[config.mk]
export PLATFORM = asap7
export DESIGN_NAME = sym_serializer
export DESIGN_NICKNAME = d
export VERILOG_FILES = /design/src/rtl/sym_ser_pkg.sv /design/src/rtl/sym_shreg.sv /design/src/rtl/sym_serializer.sv
export SDC_FILE = /design/constraint.sdc
export NUM_CORES = 1
export LEC_CHECK = 0
export BUFFER_PORTS_ARGS = -buffer_cell BUFx2_ASAP7_75t_R
export CAP_MARGIN = 20
export CORE_MARGIN = 1.5
export CORE_UTILIZATION = 40
export CORNER = TC
export CTS_CLUSTER_SIZE = 20
export DETAILED_ROUTE_END_ITERATION = 16
export GPL_TIMING_DRIVEN = 0
export PLACE_DENSITY = 0.56
export SLEW_MARGIN = 10
export SYNTH_ARGS = -nofsm -noshare
export SYNTH_HDL_FRONTEND = slang
export SYNTH_SLANG_ARGS = --single-unit
[constraint.sdc]
# times in ps, capacitances in fF
create_clock -name clk -period 530 [get_ports clk]
set_input_delay 26.5 -clock clk [delete_from_list [all_inputs] [get_ports clk]]
set_output_delay 26.5 -clock clk [all_outputs]
set_load 1 [all_outputs]
[src/rtl/sym_ser_pkg.sv]
// Shared definitions for the symbol serializer: symbol width, FSM states and
// the length clamp used when a word is accepted.
package sym_ser_pkg;

  localparam int unsigned SYMW = 2;

  typedef enum logic [1:0] {
    IDLE  = 2'd0,
    PRIME = 2'd1,
    SHIFT = 2'd2
  } state_t;

  function automatic int unsigned clamp_len(input int unsigned len, input int unsigned nsym);
    return (len > nsym) ? nsym : len;
  endfunction

endpackage

[src/rtl/sym_shreg.sv]
// Loadable left-shift register of NSYM symbols; the top symbol is always
// visible and zeros are shifted in from the bottom.
module sym_shreg
  import sym_ser_pkg::*;
#(
  parameter int unsigned NSYM = 16
) (
  input  logic                   clk,
  input  logic                   rst_n,
  input  logic                   load_i,
  input  logic                   shift_i,
  input  logic [SYMW*NSYM-1:0]   data_i,
  output logic [SYMW-1:0]        top_o
);

  logic [SYMW*NSYM-1:0] sr_q;
  logic [SYMW*NSYM-1:0] sr_d;

  always_comb begin
    sr_d = sr_q;
    if (load_i) begin
      sr_d = data_i;
    end else if (shift_i) begin
      sr_d = {sr_q[SYMW*NSYM-SYMW-1:0], {SYMW{1'b0}}};
    end
  end

  always_ff @(posedge clk or negedge rst_n) begin
    if (!rst_n) begin
      sr_q <= '0;
    end else begin
      sr_q <= sr_d;
    end
  end

  assign top_o = sr_q[SYMW*NSYM-1 -: SYMW];

endmodule

[src/rtl/sym_serializer.sv]
// Upstream feeder: pulses a registered reset to the downstream FSM, then
// plays a word out one 2-bit symbol per clock, MS symbol first.
module sym_serializer
  import sym_ser_pkg::*;
#(
  parameter int unsigned NSYM = 16,
  parameter int unsigned LENW = 5
) (
  input  logic                   clk,
  input  logic                   res,
  input  logic                   load,
  input  logic [SYMW*NSYM-1:0]   word,
  input  logic [LENW-1:0]        len,
  input  logic                   stall,
  output logic                   ready,
  output logic [SYMW-1:0]        a,
  output logic                   a_valid,
  output logic                   fsm_res,
  output logic                   done
);

  state_t               state_q;
  logic [LENW-1:0]      cnt_q;
  logic                 ready_q;
  logic [SYMW-1:0]      a_q;
  logic                 a_valid_q;
  logic                 fsm_res_q;
  logic                 done_q;

  logic [LENW-1:0]      eff_len;
  logic [SYMW*NSYM-1:0] load_data;
  logic                 sh_load;
  logic                 sh_shift;
  logic [SYMW-1:0]      sh_top;

  assign eff_len   = LENW'(clamp_len(32'(len), NSYM));
  assign load_data = word << (SYMW * (NSYM - 32'(eff_len)));

  // The register is popped into a_q one cycle ahead, so its top always holds
  // the symbol that follows the one currently on a.
  assign sh_load  = (state_q == IDLE) && load && (eff_len != '0);
  assign sh_shift = (state_q == PRIME) ||
                    ((state_q == SHIFT) && !stall && (cnt_q != LENW'(1)));

  sym_shreg #(
    .NSYM (NSYM)
  ) u_shreg (
    .clk     (clk),
    .rst_n   (res),
    .load_i  (sh_load),
    .shift_i (sh_shift),
    .data_i  (load_data),
    .top_o   (sh_top)
  );

  always_ff @(posedge clk or negedge res) begin
    if (!res) begin
      state_q   <= IDLE;
      cnt_q     <= '0;
      ready_q   <= 1'b1;
      a_q       <= '0;
      a_valid_q <= 1'b0;
      fsm_res_q <= 1'b1;
      done_q    <= 1'b0;
    end else begin
      done_q <= 1'b0;
      case (state_q)
        IDLE: begin
          if (load) begin
            if (eff_len != '0) begin
              state_q   <= PRIME;
              cnt_q     <= eff_len;
              ready_q   <= 1'b0;
              fsm_res_q <= 1'b0;
            end else begin
              done_q <= 1'b1;
            end
          end
        end
        PRIME: begin
          state_q   <= SHIFT;
          fsm_res_q <= 1'b1;
          a_q       <= sh_top;
          a_valid_q <= 1'b1;
        end
        SHIFT: begin
          if (!stall) begin
            if (cnt_q == LENW'(1)) begin
              state_q   <= IDLE;
              cnt_q     <= '0;
              ready_q   <= 1'b1;
              a_q       <= '0;
              a_valid_q <= 1'b0;
              done_q    <= 1'b1;
            end else begin
              cnt_q <= cnt_q - LENW'(1);
              a_q   <= sh_top;
            end
          end
        end
        default: begin
          state_q   <= IDLE;
          cnt_q     <= '0;
          ready_q   <= 1'b1;
          a_q       <= '0;
          a_valid_q <= 1'b0;
          fsm_res_q <= 1'b1;
        end
      endcase
    end
  end

  assign ready   = ready_q;
  assign a       = a_q;
  assign a_valid = a_valid_q;
  assign fsm_res = fsm_res_q;
  assign done    = done_q;

endmodule

==> results of run 1 <==
==> cells by family (layout without fill, tap and decap cells) <==
logic type | after synthesis | count (layout) | share of synthesized area (%)
simple gates | 151 | 151 | 24.0
compound gates | 186 | 186 | 37.2
xor+xnor | 2 | 2 | 0.605
flops | 45 | 45 | 29.5
buf+inv | 79 | 132 | 8.60
other cells | 1 | 45 | 0.0756
==> sequential cells by signal, indices dropped and copies added, names as in the netlist <==
signal        flops
fsm_res           1
a                 2
done              1
cnt_q             5
a_valid           1
u_shreg.sr_q     32
state_q           2
ready             1
==> cell type report <==
class | count | area [um^2] | share of cell area [%]
Multi-Input combinational cell | 339 | 35.8 | 53.9
Tap cell | 88 | 2.57 | 3.87
Clock inverter | 1 | 0.0875 | 0.132
Sequential cell | 45 | 17.1 | 25.7
Clock buffer | 7 | 0.656 | 0.989
Tie cell | 45 | 1.97 | 2.97
Inverter | 42 | 1.88 | 2.83
Buffer | 37 | 3.09 | 4.66
Timing Repair Buffer | 45 | 3.28 | 4.94
==> worst max-delay path, cell delays in order, from the launching register on <==
cell,delay (ps)
DFFASRHQNx1,76
INVx1,26
AND5x1,50
OA31x2,46
AND2x2,36
BUFx2,40
AO221x1,29
OA21x2,22
==> synth_stat cells, types with 2 or more instances <==
cell	number	area share, %
AO221x1	25	6.3
OR5x1	2	0.40
AND2x2	27	4.1
NAND2x1	18	2.7
AOI22x1	4	1.0
BUFx3	4	0.60
AO22x1	2	0.45
NOR2x1	9	1.4
AOI21x1	4	0.81
NAND2x2	2	0.50
DFFASRHQNx1	45	29
AND5x1	2	0.40
OR2x2	3	0.45
OAI22x1	5	1.3
AOI221x1	3	1.1
OA22x2	5	1.3
BUFx2	28	3.5
AO32x1	14	2.8
AND4x1	3	0.53
AO21x1	40	6.0
OA31x2	2	0.76
INVx1	39	2.9
OA21x2	56	9.9
OAI21x1	9	1.8
OR4x1	3	0.53
OR3x1	35	5.3
INVx2	3	0.30
BUFx6f	4	1.0
AND3x1	42	6.4
NOR3x1	4	1.1
OA211x2	15	3.0
==> metal layers <==
layer | up-vias | part of all wire (%)
M1 | 1866 | -
M2 | 2889 | 40
M3 | 390 | 47
M4 | 26 | 11
M5 | 0 | 1.6
M6 | 0 | 0
M7 | - | 0
==> power groups by stage <==
stage | Clock, mW | Sequential (mW) | Combinational, mW
2_1_floorplan | 0 | 0.198 | 0.299
3_3_place_gp | 0 | 0.203 | 0.352
3_5_place_dp | 0 | 0.204 | 0.355
4_1_cts | 0.0569 | 0.201 | 0.355
5_1_grt | 0.0599 | 0.204 | 0.373
6_report | 0.0559 | 0.201 | 0.357
==> what timing repair did <==
item,in CTS,in global routing
resized for setup,0,0
setup endpoints to repair,0,0
hold buffers,2,0
setup buffers,0,0
endpoints found under the hold margin,2,0
==> worst paths after layout <==
check                                  from                to  slack [ps]  cells after the start
setup / recovery                   cnt_q[0]   u_shreg.sr_q[5]         184                      7
hold / removal                          res              a[1]           4                      1
setup reg to reg                   cnt_q[0]   u_shreg.sr_q[5]         184                      7
hold reg to reg            u_shreg.sr_q[11]  u_shreg.sr_q[11]          57                      1
max in group asynchronous               res           fsm_res         442                      1
min in group clk                       load              done           7                      3
==> through the flow <==
stage,instance area (um^2),total power [mW],hold WS (ps)
2_1_floorplan,59.8,0.497,-0.168
3_3_place_gp,65.5,0.555,57.9
3_5_place_dp,65.5,0.559,58.4
4_1_cts,66.4,0.613,5.08
5_1_grt,66.4,0.636,3.45
6_report,66.4,0.613,4.19
==> impl_metrics.tcl, run 1 <==
set metrics [dict create \
    p_per_area_mw_per_mm2 9240 \
    dp_hpwl_mm 1.32 \
    routedLengthm2_um 682 \
    peakVddDrop_v 0.00195 \
    timing.fmax_mhz 2890 \
    die_area_um2 226 \
    post-route-drc-count 0 \
    endpoint_kind "flip-flop" \
    track_usage_pct 8.92 \
    io_buffers 43 \
    htreeDepth 2 \
    critPathMaxFanout 10 \
    stdcell_count 649 \
    ys_seq_area_share_pct 29.5 \
    synth_flop_cell "DFFASRHQNx1" \
    final_cell_mix "BUFx2 (75), OA21x2 (56), DFFASRHQNx1 (45), TIEHIx1 (45), AND3x1 (42)" \
    worst_slew_pin_slew_ps 214 \
    antenna_cells 0 \
    slew_violations 0 \
    max_cap_viol_count 0 \
    syn_to_final_growth_pct 14.7 \
    switchingPower_mw 0.250 \
    fill_cells 818 \
    hold_viol 0 \
    min_period_over_period_pct 65.3 \
    rows 44 \
    cts_buffers 5 \
    crit_required_ps 572 \
    drive_above_1_share_pct 36.4 \
    core_um2 142 \
    grtUsagem2_pct 21.5 \
    fp.dieW_um 15.0 \
    cts_tree "done" \
    finClkSkew_ps 4.79 \
    ys_warn_count 1 \
    setup_ws_ps 184 \
    io_pins 47 \
    grt.busiest_layer "M2" \
    rsz0062_at_grt "false" \
    place_congestion 0.568 \
    finalSetupViolCount 0 \
    post-place-ws_ps 194 \
    power.leakage_nw 44.6 \
    dp.cells 639 \
    slew_headroom_pct 33.2 \
    pwr-share-clk_pct 9.1 \
    crit_type "flip-flop to flip-flop" \
    routedWlPerCell_um 2.60 \
    grt_overflow 0 \
    yosys_register_bits 45 \
    drt_wl_total_mm 1.69 \
    final_core_util_pct 46.6 \
    wl_m4_um 188 \
    nets 601 \
    seqPwrFrac_pct 32.7 \
    crit_path_start_kind "flip-flop" \
    grt_pass1_wl_mm 2.54 \
    via_count 5171 \
    grtUsagem3_pct 17.4 \
    grtUsagem4_pct 2.77 \
    cts_sinks 45 \
    clock_latency_ps 60 \
    die_h_um 15.0 \
    wl_m3_um 787 \
    cp.arrival_ps 389 \
    postRouteAntennaNets 0 \
    clockBufferDepth 2 \
    dr.pass1.iters 4 \
    clk_pin_slew_ps 28 \
    vias_per_cell 7.97 \
    grt_pass1_vias 4527 \
    switching_share_pct 40.8 \
    hp-class "primary input to asynchronous set/reset pin" \
    synthArstFlopShare_pct 100 \
    comb_power_share_pct 58.1 \
    setup_tns_ps 0 \
    grt_max_degree 46 \
    status "finished, final reports clean" \
    initial_core_util_pct 40.6 \
    p_int_mw 0.363 \
    syn_avg_cell_area_um2 0.125 \
    min_period_ps 346 \
    drt_iter0_drc 197 \
    syn_inst 464 \
    cts-root-buf "BUFx4" \
    syn-cell-area_um2 57.8 \
    synth.distinct_cells 38 \
    layout_commonest_cell "BUFx2" \
]
(Power assumes the default switching activity.)
==> run 2, diff against run 1 <==
Clock period 530 ps to 335 ps, I/O delays scaled along.
==> run 2 against run 1 <==
Against the previous run:
- combinational power up 59%
- maximum frequency increased by 6.9%
- clock-buffer cell count is the same
- core utilization increased by 0.17 points
- design area up 0.37%
- total power increased by 59%
- first-iteration DRC count is 7.1% lower
- clock skew is 0.79 ps lower
- non-clock buffer count rose by 3
==> impl_metrics.tcl, run 2 (synthesized netlist as in run 1, its figures left out) <==
set metrics [dict create \
    clockBufferDepth 2 \
    io_buffers 43 \
    core_um2 142 \
    p_per_area_mw_per_mm2 14600 \
    routedWlPerCell_um 2.59 \
    wl_m3_um 786 \
    stdcell_count 652 \
    place_congestion 0.568 \
    cts_buffers 5 \
    reg2reg_slack_ps 11 \
    clock_latency_ps 59 \
    hp-class "primary input to flip-flop" \
    rsz0062_at_grt "false" \
    crit_path_start_kind "flip-flop" \
    die_area_um2 226 \
    r2r-end "u_shreg.sr_q[25]" \
    via_count 5110 \
    drt_iter0_drc 183 \
    cts_sinks 45 \
    track_usage_pct 8.93 \
    drt_wl_total_mm 1.69 \
    crit_required_ps 376 \
    min_to "u_shreg.sr_q[0]" \
    nets 604 \
    crit_slowest_cell "DFFASRHQNx1" \
    grt_max_degree 46 \
    cp.arrival_ps 365 \
    grt_pass1_vias 4542 \
    setup_ws_ps 11.1 \
    max_cap_viol_count 0 \
    power.leakage_nw 44.9 \
    initial_core_util_pct 40.6 \
    dp.cells 639 \
    status "finished, final reports clean" \
    path_cells "BUFx4f > AND3x1 > BUFx2 > OA21x2 > AND2x2 > BUFx2 > OA211x2 > AOI221x1 > OAI21x1" \
    register_area_um2 17.1 \
    path_delay_family "buffers and inverters" \
    drive_above_1_share_pct 36.7 \
    vias_per_cell 7.84 \
    dp_hpwl_mm 1.32 \
    cts_tree "done" \
    rows 44 \
    whs_path_depth 3 \
    slew_violations 0 \
    syn_to_final_growth_pct 15.1 \
    min_period_over_period_pct 96.7 \
    ff2ff_path_depth 9 \
    routedLengthm2_um 686 \
    finalSetupViolCount 0 \
    regMostFlops "u_shreg.sr_q" \
    largest_reg_flops 32 \
    slew_headroom_pct 35.5 \
    fill_cells 818 \
    peakVddDrop_v 0.00308 \
    hold_viol 0 \
    wl_m4_um 183 \
    antenna_cells 0 \
    critPathMaxFanout 10 \
    layout_commonest_cell "BUFx2" \
    hold_start "word[0]" \
    fp.dieW_um 15.0 \
    timing.fmax_mhz 3090 \
    whs_ps 6.43 \
    dr.pass1.iters 4 \
    worst_slew_pin_slew_ps 206 \
    reg_top3 "u_shreg.sr_q (32), cnt_q (5)" \
    die_h_um 15.0 \
    grt_overflow 0 \
    min_period_ps 324 \
    clk_pin_slew_ps 26 \
    grt_pass1_wl_mm 2.55 \
    cpMostUsedCell "BUFx2" \
    cts-root-buf "BUFx4" \
    rr_startpoint "state_q[0]" \
    crit_type "flip-flop to flip-flop" \
    post-route-drc-count 0 \
    post-place-ws_ps -0.916 \
    io_pins 47 \
    power.total_mw 0.972 \
    htreeDepth 2 \
    max_stage_delay_ps 60 \
    multiInputGateArea_um2 35.8 \
    final_cell_mix "BUFx2 (76), OA21x2 (56), DFFASRHQNx1 (45), TIEHIx1 (45), AND3x1 (42)" \
    path_buf_inv 3 \
    endpoint_kind "flip-flop" \
    postRouteAntennaNets 0 \
    finClkSkew_ps 4.00 \
]
[run 2: cell count changes in the layout (fill, tap and decap cells not counted)]
cell	before	now
BUFx2	75	76
BUFx3	4	6
[run 2: per-layer routing]
layer | share of wire [%] | global-route usage, %
M5 | 1.7 | 1.60
M4 | 11 | 2.77
M7 | 0 | 0
M2 | 41 | 21.6
M3 | 47 | 17.4
M6 | 0 | 0
[run 2: worst max path at each step]
stage	start	cells after the start	slack, ps	to
2_1_floorplan	cnt_q[0]	7	35	u_shreg.sr_q[7]
5_1_grt	state_q[0]	9	1	u_shreg.sr_q[25]
3_5_place_dp	cnt_q[0]	7	-0.9	u_shreg.sr_q[2]
4_1_cts	state_q[0]	8	8	u_shreg.sr_q[5]
6_report	state_q[0]	9	11	u_shreg.sr_q[25]
3_3_place_gp	cnt_q[0]	7	-2	u_shreg.sr_q[3]
[run 2: cell type report]
type	instances	area share (%)
multi-input cells	339	53.7
flip-flops and latches	45	25.6
repair buffers	48	5.28
plain buffers	37	4.66
well taps	88	3.85
tie cells	45	2.96
inverters	42	2.82
clock buffers	7	0.985
clock inverters	1	0.131
[run 2: timing repair]
item,4_1_cts,5_1_grt
hold endpoints to repair,30,0
setup buffers,1,0
setup endpoints to repair,3,2
hold buffers,4,0
pin swaps,0,0
gates resized for setup,0,1
[run 2: worst min-delay path, cell delays in order]
cell and delay [ps]:
BUFx2 15, BUFx2 23, AO32x1 27
[run 2: per-stage QoR]
stage / cell area (um^2) / utilization (%) / TNS (ps)
global route: 66.6 / 46.8 / 0
finish: 66.6 / 46.8 / 0
CTS: 66.6 / 46.8 / 0
global placement: 65.5 / 46.0 / -3.78
detailed placement: 65.5 / 46.0 / -2.39
floorplan: 59.8 / - / 0
[run 2: where the power goes]
| part | total (mW) | switching (mW) | internal (mW) |
|---|---|---|---|
| sequential | 0.316 | 0.0495 | 0.266 |
| clock | 0.0880 | 0.0536 | 0.0344 |
| combinational | 0.569 | 0.292 | 0.277 |
